This design was run with a modified .lib file in place of the original IHP SG13G2 PDK's. Gate delays, capacitances and power were changed (see the excerpt below), so these are not the results of the original IHP SG13G2. The PDK's .lef, .gds and wire RC files are unchanged.

==> config.mk <==
export PLATFORM = ihp-sg13g2
export DESIGN_NAME = clause_vote_accumulator
export DESIGN_NICKNAME = d
export VERILOG_FILES = /design/src/rtl/clause_vote_accumulator.sv
export SDC_FILE = /design/constraint.sdc
export NUM_CORES = 1
export LEC_CHECK = 0
export ABC_CLOCK_PERIOD_IN_PS = 2500
export BUFFER_PORTS_ARGS = -buffer_cell sg13g2_buf_2
export CORE_AREA = 24 24 124 127
export CTS_BUF_LIST = sg13g2_buf_4
export DETAILED_ROUTE_END_ITERATION = 8
export DIE_AREA = 0 0 148 151
export LIB_FILES = /design/modified/sg13g2_stdcell_typ_1p20V_25C.lib
export PLACE_DENSITY = 0.82
export SYNTH_ARGS = -nofsm -noshare
export SYNTH_HDL_FRONTEND = slang
export SYNTH_SLANG_ARGS = --single-unit
==> constraint.sdc <==
create_clock -name clk -period 2.5 [get_ports clk]
set_clock_uncertainty 0.15 [all_clocks]
set_input_delay 0.125 -clock clk [delete_from_list [all_inputs] [get_ports clk]]
set_output_delay 0.125 -clock clk [all_outputs]
set_load 0.1 [all_outputs]
==> src/rtl/clause_vote_accumulator.sv <==
// clause_vote_accumulator
//   Sums per-class clause votes with alternating polarity: even clause index
//   votes +1 and odd clause index votes -1. Each class sum is clamped to
//   [-THRESHOLD, +THRESHOLD] and the winning class is chosen by argmax, with
//   ties going to the lowest index. CHUNK clauses per class are consumed
//   each cycle. Valid/ready handshakes are used on both sides.
//
// Ports
//   clk             : clock, rising edge
//   rst_n           : asynchronous active-low reset
//   in_valid        : clause vector valid
//   in_ready        : block can accept a vector (IDLE, or DONE with out_ready)
//   in_clauses      : clause bits, class k at [k*NUM_CLAUSES +: NUM_CLAUSES]
//   out_valid       : result valid, held until out_ready
//   out_ready       : downstream accepts the result
//   class_sums      : clamped signed sums, class k at [k*SW +: SW]
//   predicted_class : argmax class index
module clause_vote_accumulator #(
    parameter int NUM_CLASSES = 2,
    parameter int NUM_CLAUSES = 10,
    parameter int CHUNK       = 2,
    parameter int THRESHOLD   = 15,
    // Derived widths; leave at their defaults.
    parameter int SW          = $clog2(NUM_CLAUSES) + 2,
    parameter int PW          = (NUM_CLASSES > 1) ? $clog2(NUM_CLASSES) : 1
) (
    input  logic                               clk,
    input  logic                               rst_n,
    input  logic                               in_valid,
    output logic                               in_ready,
    input  logic [NUM_CLASSES*NUM_CLAUSES-1:0] in_clauses,
    output logic                               out_valid,
    input  logic                               out_ready,
    output logic [NUM_CLASSES*SW-1:0]          class_sums,
    output logic [PW-1:0]                      predicted_class
);

    localparam int NUM_CHUNKS = NUM_CLAUSES / CHUNK;
    localparam int CW         = $clog2(NUM_CHUNKS + 1);
    localparam int VW         = NUM_CLASSES * NUM_CLAUSES;

    typedef enum logic [1:0] {
        IDLE,
        ACCUM,
        CALC,
        DONE
    } state_t;

    state_t                      state_q, state_d;
    logic [VW-1:0]               clauses_q, clauses_d;
    logic signed [SW-1:0]        acc_q [NUM_CLASSES];
    logic signed [SW-1:0]        acc_d [NUM_CLASSES];
    logic [CW-1:0]               cnt_q, cnt_d;
    logic [NUM_CLASSES*SW-1:0]   sums_q, sums_d;
    logic [PW-1:0]               pred_q, pred_d;
    logic                        ov_q, ov_d;

    logic                        accept;
    int                          vote    [NUM_CLASSES];
    int                          clamped [NUM_CLASSES];
    int                          best_val;
    int unsigned                 best_idx;

    assign in_ready        = (state_q == IDLE) || ((state_q == DONE) && out_ready);
    assign accept          = in_valid && in_ready;
    assign out_valid       = ov_q;
    assign class_sums      = sums_q;
    assign predicted_class = pred_q;

    // Signed vote of the current chunk for every class. The class slice is
    // shifted down to the chunk base so no out-of-range index is formed.
    always_comb begin
        logic [NUM_CLAUSES-1:0] win;
        int unsigned            base;
        base = int'(cnt_q) * CHUNK;
        win  = '0;
        for (int unsigned k = 0; k < NUM_CLASSES; k++) begin
            vote[k] = 0;
            win     = clauses_q[k*NUM_CLAUSES +: NUM_CLAUSES] >> base;
            for (int unsigned c = 0; c < CHUNK; c++) begin
                if (((win >> c) & NUM_CLAUSES'(1)) != '0) begin
                    vote[k] += (((base + c) % 2) == 0) ? 1 : -1;
                end
            end
        end
    end

    // Signed clamp, then argmax with strict compare so ties keep the lower index.
    always_comb begin
        best_val = 0;
        best_idx = 0;
        for (int unsigned k = 0; k < NUM_CLASSES; k++) begin
            clamped[k] = int'(acc_q[k]);
            if (clamped[k] > THRESHOLD) begin
                clamped[k] = THRESHOLD;
            end else if (clamped[k] < -THRESHOLD) begin
                clamped[k] = -THRESHOLD;
            end
        end
        best_val = clamped[0];
        for (int unsigned k = 1; k < NUM_CLASSES; k++) begin
            if (clamped[k] > best_val) begin
                best_val = clamped[k];
                best_idx = k;
            end
        end
    end

    always_comb begin
        state_d   = state_q;
        clauses_d = clauses_q;
        acc_d     = acc_q;
        cnt_d     = cnt_q;
        sums_d    = sums_q;
        pred_d    = pred_q;
        ov_d      = ov_q;

        unique case (state_q)
            IDLE: begin
                if (accept) begin
                    state_d = ACCUM;
                end
            end
            ACCUM: begin
                for (int unsigned k = 0; k < NUM_CLASSES; k++) begin
                    acc_d[k] = acc_q[k] + SW'(vote[k]);
                end
                cnt_d = cnt_q + CW'(1);
                if (cnt_q == CW'(NUM_CHUNKS - 1)) begin
                    state_d = CALC;
                end
            end
            CALC: begin
                for (int unsigned k = 0; k < NUM_CLASSES; k++) begin
                    sums_d[k*SW +: SW] = SW'(clamped[k]);
                end
                pred_d  = PW'(best_idx);
                ov_d    = 1'b1;
                state_d = DONE;
            end
            DONE: begin
                if (out_ready) begin
                    ov_d    = 1'b0;
                    state_d = accept ? ACCUM : IDLE;
                end
            end
            default: state_d = IDLE;
        endcase

        // accept is only possible in IDLE or DONE, so this never collides
        // with the ACCUM accumulator/counter updates above.
        if (accept) begin
            clauses_d = in_clauses;
            cnt_d     = '0;
            for (int unsigned k = 0; k < NUM_CLASSES; k++) begin
                acc_d[k] = '0;
            end
        end
    end

    always_ff @(posedge clk or negedge rst_n) begin
        if (!rst_n) begin
            state_q   <= IDLE;
            clauses_q <= '0;
            cnt_q     <= '0;
            sums_q    <= '0;
            pred_q    <= '0;
            ov_q      <= 1'b0;
            for (int unsigned k = 0; k < NUM_CLASSES; k++) begin
                acc_q[k] <= '0;
            end
        end else begin
            state_q   <= state_d;
            clauses_q <= clauses_d;
            cnt_q     <= cnt_d;
            sums_q    <= sums_d;
            pred_q    <= pred_d;
            ov_q      <= ov_d;
            for (int unsigned k = 0; k < NUM_CLASSES; k++) begin
                acc_q[k] <= acc_d[k];
            end
        end
    end

endmodule

==> ihp-sg13g2_excerpts/config.mk <==
# From ihp-sg13g2/config.mk (excerpt)
# The design's config.mk overrides what is set with ?=.
export DONT_USE_CELLS += \
sg13g2_lgcp_1 \
sg13g2_sighold \
sg13g2_slgcp_1 \
sg13g2_dfrbp_2
export MIN_ROUTING_LAYER    ?= Metal2
export MAX_ROUTING_LAYER    ?= Metal5
==> ihp-sg13g2_excerpts/tech.lef <==
# From ihp-sg13g2/lef/sg13g2_tech.lef (excerpt)
LAYER Metal2
  TYPE ROUTING ;
  DIRECTION VERTICAL ;
  PITCH 0.48 ;
  WIDTH 0.20 ;
END Metal2
LAYER Metal3
  TYPE ROUTING ;
  DIRECTION HORIZONTAL ;
  PITCH 0.42 ;
  WIDTH 0.20 ;
END Metal3
LAYER Metal4
  TYPE ROUTING ;
  DIRECTION VERTICAL ;
  PITCH 0.48 ;
  WIDTH 0.20 ;
END Metal4
LAYER Metal5
  TYPE ROUTING ;
  DIRECTION HORIZONTAL ;
  PITCH 0.42 ;
  WIDTH 0.20 ;
END Metal5
# From ihp-sg13g2/lef/sg13g2_stdcell.lef (excerpt)
SITE CoreSite
  CLASS CORE ;
  SIZE 0.48 BY 3.78 ;
END CoreSite
==> ihp-sg13g2_excerpts/setRC.tcl <==
# From ihp-sg13g2/setRC.tcl (excerpt)
# Resistance in kohm and capacitance in pF, per um of wire. Final timing uses extracted values instead.
set_layer_rc -layer Metal2 -resistance 2.53519E-03 -capacitance 1.69121E-04
set_layer_rc -layer Metal3 -resistance 1.54329E-03 -capacitance 1.82832E-04
set_layer_rc -layer Metal4 -resistance 6.31424E-04 -capacitance 1.66454E-04
set_layer_rc -layer Metal5 -resistance 6.84051E-04 -capacitance 8.57431E-05
set_wire_rc -signal -resistance 2.07259E-03 -capacitance 1.73072E-04
set_wire_rc -clock -resistance 2.48603E-03 -capacitance 1.44812E-04
==> ihp-sg13g2_excerpts/modified/cells.lib <==
/* modified .lib (not the original values) */
/* Excerpt of the modified library that the flow read. Cells: for some kinds of gate, the type with
   the most instances after synthesis. Some cells of the worst setup path after synthesis are
   included. Some of that path's arcs have their delay table, with only the index points near the
   path's slews and loads. Where several tables fit an arc's edges, the slowest sets its delay;
   tables that set no delay on this path are left out. The other tables are samples, cut to their
   first index points. Everything else is left out. */
/* /design/modified/sg13g2_stdcell_typ_1p20V_25C.lib (modified) */
library (sg13g2_stdcell_typ_1p20V_25C) {
  delay_model : table_lookup;
  capacitive_load_unit (1,pf);
  leakage_power_unit : "1pW";
  time_unit : "1ns";
  voltage_unit : "1V";
  input_threshold_pct_fall : 50;
  input_threshold_pct_rise : 50;
  nom_voltage : 1.2;
  output_threshold_pct_fall : 50;
  output_threshold_pct_rise : 50;
  slew_lower_threshold_pct_fall : 20;
  slew_lower_threshold_pct_rise : 20;
  slew_upper_threshold_pct_fall : 80;
  slew_upper_threshold_pct_rise : 80;
  power_lut_template (POWER_7x7ds1) {
    variable_1 : input_transition_time;
    variable_2 : total_output_net_capacitance;
  }
  lu_table_template (TIMING_DELAY_7x7ds1) {
    variable_1 : input_net_transition;
    variable_2 : total_output_net_capacitance;
  }
  power_lut_template (passive_POWER_7x1ds1) {
    variable_1 : input_transition_time;
  }
  cell (sg13g2_a21oi_1) {
    area : 9.072;
    cell_leakage_power : 183.163;
    pin (Y) {
      direction : "output";
      function : "!((A1*A2)+B1)";
    }
    pin (A1) {
      direction : "input";
      capacitance : 0.00265225;
    }
    pin (A2) {
      direction : "input";
      capacitance : 0.00268355;
    }
    pin (B1) {
      direction : "input";
      capacitance : 0.0025329;
    }
  }
  cell (sg13g2_a221oi_1) {
    area : 14.5152;
    pin (Y) {
      direction : "output";
      function : "!((A1*A2)+(B1*B2)+C1)";
      timing () {
        related_pin : "A2";
        timing_sense : negative_unate;
        timing_type : combinational;
        when : "(A1 * B1 * !B2 * !C1)";
        cell_rise (TIMING_DELAY_7x7ds1) {
          index_1 ("0.0186, 0.0966");
          index_2 ("0.001, 0.0234, 0.039");
          values ( \
            "0.164883, 0.442408, 0.633158", \
            "0.206954, 0.486226, 0.677264" \
          );
        }
      }
    }
    pin (A1) {
      direction : "input";
      capacitance : 0.00261056;
    }
    pin (A2) {
      direction : "input";
      capacitance : 0.00264217;
    }
    pin (B1) {
      direction : "input";
      capacitance : 0.00257359;
    }
    pin (B2) {
      direction : "input";
      capacitance : 0.00265812;
    }
    pin (C1) {
      direction : "input";
      capacitance : 0.00251319;
    }
  }
  cell (sg13g2_and2_1) {
    area : 9.072;
    cell_leakage_power : 159.628;
    pin (X) {
      direction : "output";
      function : "(A*B)";
      timing () {
        related_pin : "A";
        timing_sense : positive_unate;
        timing_type : combinational;
        cell_rise (TIMING_DELAY_7x7ds1) {
          index_1 ("0.0186, 0.0966");
          index_2 ("0.001, 0.0234, 0.039");
          values ( \
            "0.106076, 0.216131, 0.286056", \
            "0.15758, 0.269192, 0.338995" \
          );
        }
      }
    }
    pin (A) {
      direction : "input";
      capacitance : 0.00254256;
    }
    pin (B) {
      direction : "input";
      capacitance : 0.00253612;
    }
  }
  cell (sg13g2_buf_1) {
    area : 7.2576;
    cell_leakage_power : 195.261;
    pin (X) {
      direction : "output";
      function : "A";
    }
    pin (A) {
      direction : "input";
      capacitance : 0.00233129;
    }
  }
  cell (sg13g2_buf_8) {
    area : 23.5872;
    pin (X) {
      direction : "output";
      function : "A";
      timing () {
        related_pin : "A";
        timing_sense : positive_unate;
        timing_type : combinational;
        cell_rise (TIMING_DELAY_7x7ds1) {
          index_1 ("0.0186, 0.0966");
          index_2 ("0.001, 0.1872");
          values ( \
            "0.0882752, 0.203363", \
            "0.148012, 0.264958" \
          );
        }
      }
    }
    pin (A) {
      direction : "input";
      capacitance : 0.00882275;
    }
  }
  cell (sg13g2_dfrbpq_1) {
    area : 48.9888;
    cell_leakage_power : 949.56;
    pin (Q) {
      direction : "output";
      function : "IQ";
      timing () {
        related_pin : "CLK";
        timing_sense : non_unate;
        timing_type : rising_edge;
        cell_rise (TIMING_DELAY_7x7ds1) {
          index_1 ("0.0186, 0.0966");
          index_2 ("0.001, 0.0234");
          values ( \
            "0.176633, 0.250358", \
            "0.219088, 0.293463" \
          );
        }
      }
    }
    pin (CLK) {
      direction : "input";
      capacitance : 0.00232653;
      internal_power () {
        rise_power (passive_POWER_7x1ds1) {
          index_1 ("0.0186, 0.0966, 0.174");
          values ( \
            "0.0150236, 0.0144983, 0.0145342" \
          );
        }
      }
    }
    pin (D) {
      direction : "input";
      capacitance : 0.00119248;
    }
    pin (RESET_B) {
      direction : "input";
      capacitance : 0.00427279;
    }
    ff (IQ,IQN) {
      clear : "RESET_B'";
      clocked_on : "CLK";
      next_state : "D";
    }
  }
  cell (sg13g2_inv_1) {
    area : 5.4432;
    cell_leakage_power : 71.1936;
    pin (Y) {
      direction : "output";
      function : "!(A)";
      timing () {
        related_pin : "A";
        timing_sense : negative_unate;
        timing_type : combinational;
        cell_rise (TIMING_DELAY_7x7ds1) {
          index_1 ("0.0186, 0.0966, 0.174");
          index_2 ("0.001, 0.0234");
          values ( \
            "0.0269398, 0.111215", \
            "0.0521818, 0.166866", \
            "0.0647917, 0.210949" \
          );
        }
      }
    }
    pin (A) {
      direction : "input";
      capacitance : 0.00309685;
    }
  }
  cell (sg13g2_mux2_1) {
    area : 18.144;
    cell_leakage_power : 317.777;
    pin (X) {
      direction : "output";
      function : "(!S*A0)+(S*A1)";
      internal_power () {
        related_pin : "S";
        rise_power (POWER_7x7ds1) {
          index_1 ("0.0186, 0.0966, 0.174");
          index_2 ("0.001, 0.0234");
          values ( \
            "0.00889523, 0.00926822", \
            "0.00880572, 0.0091598", \
            "0.00877515, 0.00905984" \
          );
        }
      }
    }
    pin (A0) {
      direction : "input";
      capacitance : 0.00205761;
    }
    pin (A1) {
      direction : "input";
      capacitance : 0.00213461;
    }
    pin (S) {
      direction : "input";
      capacitance : 0.00373723;
    }
  }
  cell (sg13g2_mux2_2) {
    area : 19.9584;
    pin (X) {
      direction : "output";
      function : "(!S*A0)+(S*A1)";
      timing () {
        related_pin : "S";
        timing_sense : negative_unate;
        timing_type : combinational;
        when : "(A0 * !A1)";
        cell_fall (TIMING_DELAY_7x7ds1) {
          index_1 ("0.0186, 0.0966");
          index_2 ("0.001, 0.0468, 0.078");
          values ( \
            "0.222344, 0.33159, 0.38446", \
            "0.268711, 0.378307, 0.430904" \
          );
        }
      }
    }
    pin (A0) {
      direction : "input";
      capacitance : 0.00205134;
    }
    pin (A1) {
      direction : "input";
      capacitance : 0.0021277;
    }
    pin (S) {
      direction : "input";
      capacitance : 0.00373121;
    }
  }
  cell (sg13g2_nand2_1) {
    area : 7.2576;
    cell_leakage_power : 140.555;
    pin (Y) {
      direction : "output";
      function : "!(A*B)";
      timing () {
        related_pin : "A";
        timing_sense : negative_unate;
        timing_type : combinational;
        cell_rise (TIMING_DELAY_7x7ds1) {
          index_1 ("0.0186, 0.0966");
          index_2 ("0.001, 0.0234, 0.039");
          values ( \
            "0.0243083, 0.0929405, 0.139203", \
            "0.046765, 0.138579, 0.186491" \
          );
        }
      }
    }
    pin (A) {
      direction : "input";
      capacitance : 0.00271277;
    }
    pin (B) {
      direction : "input";
      capacitance : 0.00279943;
    }
  }
  cell (sg13g2_nor2_1) {
    area : 7.2576;
    cell_leakage_power : 133.507;
    pin (Y) {
      direction : "output";
      function : "!(A+B)";
      timing () {
        related_pin : "B";
        timing_sense : negative_unate;
        timing_type : combinational;
        cell_fall (TIMING_DELAY_7x7ds1) {
          index_1 ("0.174, 0.3294");
          index_2 ("0.001, 0.0234");
          values ( \
            "0.0627251, 0.177281", \
            "0.0791996, 0.236393" \
          );
        }
      }
    }
    pin (A) {
      direction : "input";
      capacitance : 0.00261498;
    }
    pin (B) {
      direction : "input";
      capacitance : 0.00251039;
    }
  }
  cell (sg13g2_o21ai_1) {
    area : 9.072;
    cell_leakage_power : 227.952;
    pin (Y) {
      direction : "output";
      function : "!((A1+A2)*B1)";
      timing () {
        related_pin : "A1";
        timing_sense : negative_unate;
        timing_type : combinational;
        cell_rise (TIMING_DELAY_7x7ds1) {
          index_1 ("0.0186, 0.0966");
          index_2 ("0.001, 0.0234, 0.039");
          values ( \
            "0.062831, 0.210209, 0.311125", \
            "0.0896274, 0.24067, 0.341852" \
          );
        }
      }
      internal_power () {
        related_pin : "B1";
        rise_power (POWER_7x7ds1) {
          index_1 ("0.0186, 0.0966, 0.174");
          index_2 ("0.001, 0.0234, 0.039");
          values ( \
            "0.00208863, 0.002722, 0.0027126", \
            "0.00189948, 0.00243091, 0.00247898", \
            "0.00208235, 0.00225251, 0.00242068" \
          );
        }
      }
    }
    pin (A1) {
      direction : "input";
      capacitance : 0.00249495;
    }
    pin (A2) {
      direction : "input";
      capacitance : 0.00247204;
    }
    pin (B1) {
      direction : "input";
      capacitance : 0.00237513;
    }
  }
  cell (sg13g2_or2_1) {
    area : 9.072;
    cell_leakage_power : 163.151;
    pin (X) {
      direction : "output";
      function : "(A+B)";
      timing () {
        related_pin : "A";
        timing_sense : positive_unate;
        timing_type : combinational;
        cell_rise (TIMING_DELAY_7x7ds1) {
          index_1 ("0.0186, 0.0966, 0.174");
          index_2 ("0.001, 0.0234, 0.039");
          values ( \
            "0.0535484, 0.116224, 0.157485", \
            "0.0888539, 0.152027, 0.193338", \
            "0.111622, 0.175621, 0.216894" \
          );
        }
      }
    }
    pin (A) {
      direction : "input";
      capacitance : 0.00264156;
    }
    pin (B) {
      direction : "input";
      capacitance : 0.00245792;
    }
  }
  cell (sg13g2_xnor2_1) {
    area : 14.5152;
    cell_leakage_power : 241.511;
    pin (Y) {
      direction : "output";
      function : "!(A^B)";
    }
    pin (A) {
      direction : "input";
      capacitance : 0.00550935;
    }
    pin (B) {
      direction : "input";
      capacitance : 0.00498654;
    }
  }
  cell (sg13g2_xor2_1) {
    area : 14.5152;
    pin (X) {
      direction : "output";
      function : "(A^B)";
      timing () {
        related_pin : "A";
        timing_sense : positive_unate;
        timing_type : combinational;
        when : "!B";
        cell_fall (TIMING_DELAY_7x7ds1) {
          index_1 ("0.0186, 0.0966");
          index_2 ("0.001, 0.0234");
          values ( \
            "0.154276, 0.262574", \
            "0.205184, 0.315267" \
          );
        }
      }
    }
    pin (A) {
      direction : "input";
      capacitance : 0.00563036;
    }
    pin (B) {
      direction : "input";
      capacitance : 0.0050329;
    }
  }
}
Results with the modified .lib:
The excerpt's cells in the synthesized netlist
{ "synth_cells_by_type": {"columns": ["cell_type", "n", "area_um2"], "rows": [
  ["dfrbpq_1", 49, 2400.5],
  ["nand2_1", 30, 217.7],
  ["o21ai_1", 29, 263.1],
  ["mux2_1", 27, 489.9],
  ["nor2_1", 19, 137.9],
  ["a21oi_1", 16, 145.2],
  ["buf_1", 16, 116.1],
  ["a221oi_1", 15, 217.7],
  ["inv_1", 15, 81.6],
  ["xnor2_1", 11, 159.7],
  ["and2_1", 11, 99.8],
  ["or2_1", 8, 72.6],
  ["xor2_1", 4, 58.1],
  ["buf_8", 1, 23.6],
  ["mux2_2", 1, 20.0],
  ["types not in the excerpt (16)", 76, 841.7],
  ["total", 328, 5345.0]
]} }

Worst setup path after synthesis, arc by arc
OpenSTA, ideal clock, no wires.
{ "synth_launch": {"path_type": "register to register", "launch_clk_at_ns": 0.0000} }
{ "synth_path_arcs": {"columns": ["cell_type", "arc", "edges", "input_transition_ns", "fanout", "load_cap_pF", "cell_delay_ns"], "rows": [
  ["dfrbpq_1", "CLK->Q", "rise->rise", 0.0000, 1, 0.0090, 0.1927],
  ["buf_8", "A->X", "rise->rise", 0.0540, 8, 0.0262, 0.1311],
  ["mux2_2", "S->X", "rise->fall", 0.0444, 4, 0.0133, 0.2671],
  ["xor2_1", "A->X", "fall->fall", 0.0724, 1, 0.0026, 0.1972],
  ["a221oi_1", "A2->Y", "fall->rise", 0.0845, 5, 0.0129, 0.3483],
  ["nor2_1", "B->Y", "rise->fall", 0.3184, 3, 0.0104, 0.1425],
  ["xnor2_1", "A->Y", "fall->fall", 0.1061, 1, 0.0024, 0.2038],
  ["o21ai_1", "A1->Y", "fall->rise", 0.0838, 1, 0.0012, 0.0865]
]} }
{ "synth_path_end": {"arrival_time_ns": 1.5691, "required_ns": 2.2079, "slack_ns": 0.6388} }

Results with the modified .lib:
==> report_table.html <==
<table>
<tr><th>Metric</th><th>Value</th></tr>
<tr><th colspan="2">Routing</th></tr>
<tr><td>Post-route ant nets</td><td>0</td></tr>
<tr><td>Vias post-DR</td><td>2591</td></tr>
<tr><td>Via density per instance</td><td>6.199</td></tr>
<tr><td>Initial detailed-routing violation count</td><td>234</td></tr>
<tr><td>Final routed wire length divided by cell count</td><td>22.99 um</td></tr>
<tr><td>Total length of routed Metal4 wires</td><td>326 um</td></tr>
<tr><td>Amount of wire on Metal3 after detailed routing</td><td>4099 um</td></tr>
<tr><td>Final wirelength</td><td>9609 um</td></tr>
<tr><td>Routed length on Metal2</td><td>5183 um</td></tr>
<tr><td>Remaining routing DRC violations</td><td>0</td></tr>
<tr><td>Number of iterations in the first detailed-routing pass</td><td>4</td></tr>
<tr><th colspan="2">STA</th></tr>
<tr><td>Number of endpoints failing setup at the final stage</td><td>0</td></tr>
<tr><td>Max-slew violation count</td><td>0</td></tr>
<tr><td>Crit path time final</td><td>2.058 ns</td></tr>
<tr><td>Worst relative slew slack</td><td>84.91%</td></tr>
<tr><td>Worst hold slack across all endpoints</td><td>0.1735 ns</td></tr>
<tr><td>Unrepaired setup endpoints after global routing</td><td>no</td></tr>
<tr><td>Total negative setup slack</td><td>0 ns</td></tr>
<tr><td>Fmax achieved</td><td>485.9 MHz</td></tr>
<tr><td>Number of endpoints with negative hold slack in the final report</td><td>0</td></tr>
<tr><td>Tcrit/Tclk final</td><td>82.33%</td></tr>
<tr><td>Max-fanout violation count</td><td>0</td></tr>
<tr><td>Worst Max-Slew Pin Slew</td><td>0.3784 ns</td></tr>
<tr><th colspan="2">Placement</th></tr>
<tr><td>Count of buffers inserted at the top-level ports</td><td>38</td></tr>
<tr><td>Final weighted congestion of routability-driven global placement</td><td>0.4995</td></tr>
<tr><td># placed instances</td><td>379</td></tr>
<tr><td>Detailed Place HPWL</td><td>7371 um</td></tr>
<tr><th colspan="2">Synthesis</th></tr>
<tr><td>Post-synthesis sequential element count</td><td>49</td></tr>
<tr><td>Syn avg cell area</td><td>16.30 sq um</td></tr>
<tr><td>Syn nets</td><td>352</td></tr>
<tr><td>Yosys Warn Count</td><td>1</td></tr>
<tr><td>Number of distinct library cells after synthesis</td><td>31</td></tr>
<tr><td>Number of cells produced by synthesis</td><td>328</td></tr>
<tr><td>Synth Cell Area</td><td>5345 sq um</td></tr>
<tr><td>Share of the yosys chip area belonging to registers</td><td>44.91%</td></tr>
<tr><th colspan="2">Pwr</th></tr>
<tr><td>Peak VDD IR</td><td>8245 uV</td></tr>
<tr><td>Power density cells</td><td>737.8 nW/um^2</td></tr>
<tr><td>Static leakage</td><td>455.9 nW</td></tr>
<tr><th colspan="2">Global route</th></tr>
<tr><td>Initial antenna violation count</td><td>0</td></tr>
<tr><td>Pin count of the biggest net entering global routing</td><td>9</td></tr>
<tr><td>Global-route congestion overflow total</td><td>0</td></tr>
<tr><td>Vias in the first global route</td><td>2558</td></tr>
<tr><td>Global-route wire length before repair</td><td>15700 um</td></tr>
<tr><td>Global routing usage summed across all routing layers</td><td>6.161%</td></tr>
<tr><th colspan="2">Worst setup path</th></tr>
<tr><td>Highest net fanout along the worst path</td><td>8</td></tr>
<tr><td>Critical Path Max Stage Delay</td><td>0.32 ns</td></tr>
<tr><td>Element type at the critical path end</td><td>flip-flop</td></tr>
<tr><td>Start-to-end type of the worst setup path</td><td>reg2reg</td></tr>
<tr><td>Critical Path, Cell by Cell</td><td>buf_1 -&gt; o21ai_1 -&gt; a221oi_1 -&gt; buf_1 -&gt; and4_1 -&gt; a221oi_1 -&gt; o21ai_1</td></tr>
<tr><td>Startpoint kind of the worst setup timing path</td><td>flip-flop</td></tr>
<tr><td>Required arrival time at the worst endpoint</td><td>2.60 ns</td></tr>
<tr><td>Capturing instance or port of the critical path</td><td>acc_q[1]</td></tr>
<tr><td>Arrival time of the worst setup path</td><td>2.16 ns</td></tr>
<tr><td>R2R Setup Slk</td><td>0.44 ns</td></tr>
<tr><td>RR Endpoint</td><td>acc_q[1]</td></tr>
<tr><td>Reg2reg path depth</td><td>7</td></tr>
<tr><td>R2r startpoint</td><td>cnt_q[1]</td></tr>
<tr><td>Slowest library cell on the worst path</td><td>sg13g2_and4_1</td></tr>
<tr><td>Source of the critical timing path</td><td>cnt_q[1]</td></tr>
<tr><th colspan="2">Floorplanning</th></tr>
<tr><td>Die ar.</td><td>22350 sq um</td></tr>
<tr><td>Standard-cell row count</td><td>26</td></tr>
<tr><td>Number of primary I/O pins</td><td>39</td></tr>
<tr><td>Width of the die</td><td>148 um</td></tr>
<tr><td>Die H</td><td>151 um</td></tr>
<tr><td>Tap Cells</td><td>0</td></tr>
<tr><td>Initial standard-cell utilization of the core</td><td>54.47%</td></tr>
<tr><td>Placeable core region</td><td>9812 sq um</td></tr>
<tr><th colspan="2">Final layout</th></tr>
<tr><td>Final Net Count</td><td>437</td></tr>
<tr><td>Final core occ</td><td>64.31%</td></tr>
<tr><td>Commonest cells after routing, fill and taps aside</td><td>sg13g2_dfrbpq_1 (49), sg13g2_buf_2 (40), sg13g2_buf_1 (31)</td></tr>
<tr><td>Layout cell share with drive strength beyond 1</td><td>12.20%</td></tr>
<tr><td>Post-Layout Cell Count</td><td>418</td></tr>
<tr><td>Commonest non-fill, non-tap cell in the layout</td><td>sg13g2_dfrbpq_1</td></tr>
<tr><td>Antenna diodes</td><td>0</td></tr>
<tr><td>P&amp;R area growth vs syn</td><td>18.06%</td></tr>
<tr><th colspan="2">Status</th></tr>
<tr><td>Status</td><td>complete, no violations</td></tr>
<tr><th colspan="2">Min path</th></tr>
<tr><td>Kind of path behind the tightest hold check</td><td>reg2reg</td></tr>
<tr><th colspan="2">CTS</th></tr>
<tr><td>CTS Root Buffer Type</td><td>sg13g2_buf_4</td></tr>
<tr><td>Clock tree from TritonCTS</td><td>done</td></tr>
<tr><td>Deepest clock path buffer count</td><td>2</td></tr>
<tr><td>Number of clock buffers inserted by TritonCTS</td><td>9</td></tr>
<tr><td># H-tree levels</td><td>3</td></tr>
<tr><td>Clock transition at path regs</td><td>0.08 ns</td></tr>
<tr><td>Clock net sink count</td><td>49</td></tr>
<tr><td>Insertion delay to the later sink of the worst-skew pair</td><td>0.40 ns</td></tr>
<tr><td>Post-CTS setup repair buffer count</td><td>0</td></tr>
<tr><th colspan="2">Run</th></tr>
<tr><td>Maxcap violations</td><td>0</td></tr>
</table>
layout make-up:
| type | instances | area (sq um) |
|---|---|---|
| clock buffers | 9 | 130.6 |
| clock inverters | 7 | 38.10 |
| fillers | 481 | 3502 |
| inverters | 15 | 81.65 |
| multi-input cells | 244 | 2696 |
| flip-flops and latches | 49 | 2400 |
| repair buffers | 94 | 963.4 |
power by group:
group / internal, mW / switching, mW
sequential: 2.11 / 0.179
combinational: 0.948 / 1.03
clock: 0.221 / 0.161
total: 3.28 / 1.37
through the flow:
step	setup WS [ns]	cell area (sq um)	total power, mW
3_3_place_gp	0.5482	5766	4.213
2_1_floorplan	0.6387	5345	3.868
6_report	0.4418	6310	4.656
3_5_place_dp	0.4821	5766	4.263
4_1_cts	0.4427	6310	4.665
5_1_grt	0.2216	6310	4.916
repair_timing:
item	CTS	global route
hold buffers	23	0
endpoints found under the hold margin	29	0
gates resized for setup	0	0
routing by layer:
layer | GRT usage [%] | share of wire [%] | up-vias
Metal4 | 0 | 3.4 | 0
Metal5 | 0 | 0 | -
Metal3 | 8.930 | 43 | 60
Metal1 | - | - | 1379
Metal2 | 16.73 | 54 | 1152
cells in the mapped netlist, drive strengths merged:
cell type,instances,share of area (%)
nor4,8,1.6
and2,11,1.9
o21ai,29,4.9
nand2b,12,2.0
dfrbpq,49,45
nand3,11,1.9
xor2,4,1.1
xnor2,11,3.0
mux2,28,9.5
nor3,3,0.51
nor2,19,2.6
buf,20,3.1
a21oi,17,3.0
a221oi,15,4.1
nand3b,5,1.2
a21o,5,1.2
mux4,1,0.71
a22oi,5,1.0
and3,8,1.9
inv,15,1.5
or3,1,0.24
nor2b,5,0.85
or2,8,1.4
nand2,30,4.1
or4,1,0.27
nand4,5,1.0
and4,2,0.54
cells by family after synthesis:
family | Yosys count | share of synthesized area [%]
compound gates | 71 | 14.19
xor+xnor | 15 | 4.073
buf+inv | 35 | 4.651
flops | 49 | 44.91
mux | 29 | 10.25
simple gates | 129 | 21.93
worst max-delay path, delay by kind of cell, from the launching register on:
kind / cells / cell delay (ns)
simple gates: 1 / 0.32
buf+inv: 2 / 0.61
flops: 1 / 0.29
compound gates: 4 / 0.54
worst min path at each step:
stage	depth (start not counted)	endpoint	startpoint	slack, ns
CTS	2	class_sums[1]	class_sums[1]	0.18
global route	2	class_sums[1]	class_sums[1]	0.19
floorplan	0	acc_q[0]	rst_n	0.08
detailed placement	2	class_sums[1]	class_sums[1]	0.15
finish	2	class_sums[1]	class_sums[1]	0.17
global placement	2	class_sums[3]	class_sums[3]	0.14
sequential cells by signal, summed over array words and instances, names as in the netlist:
register and cells:
acc_q 12, cnt_q 3, state_q 2, clauses_q 20, class_sums 10, out_valid 1, predicted_class 1
(Power assumes the default switching activity.)
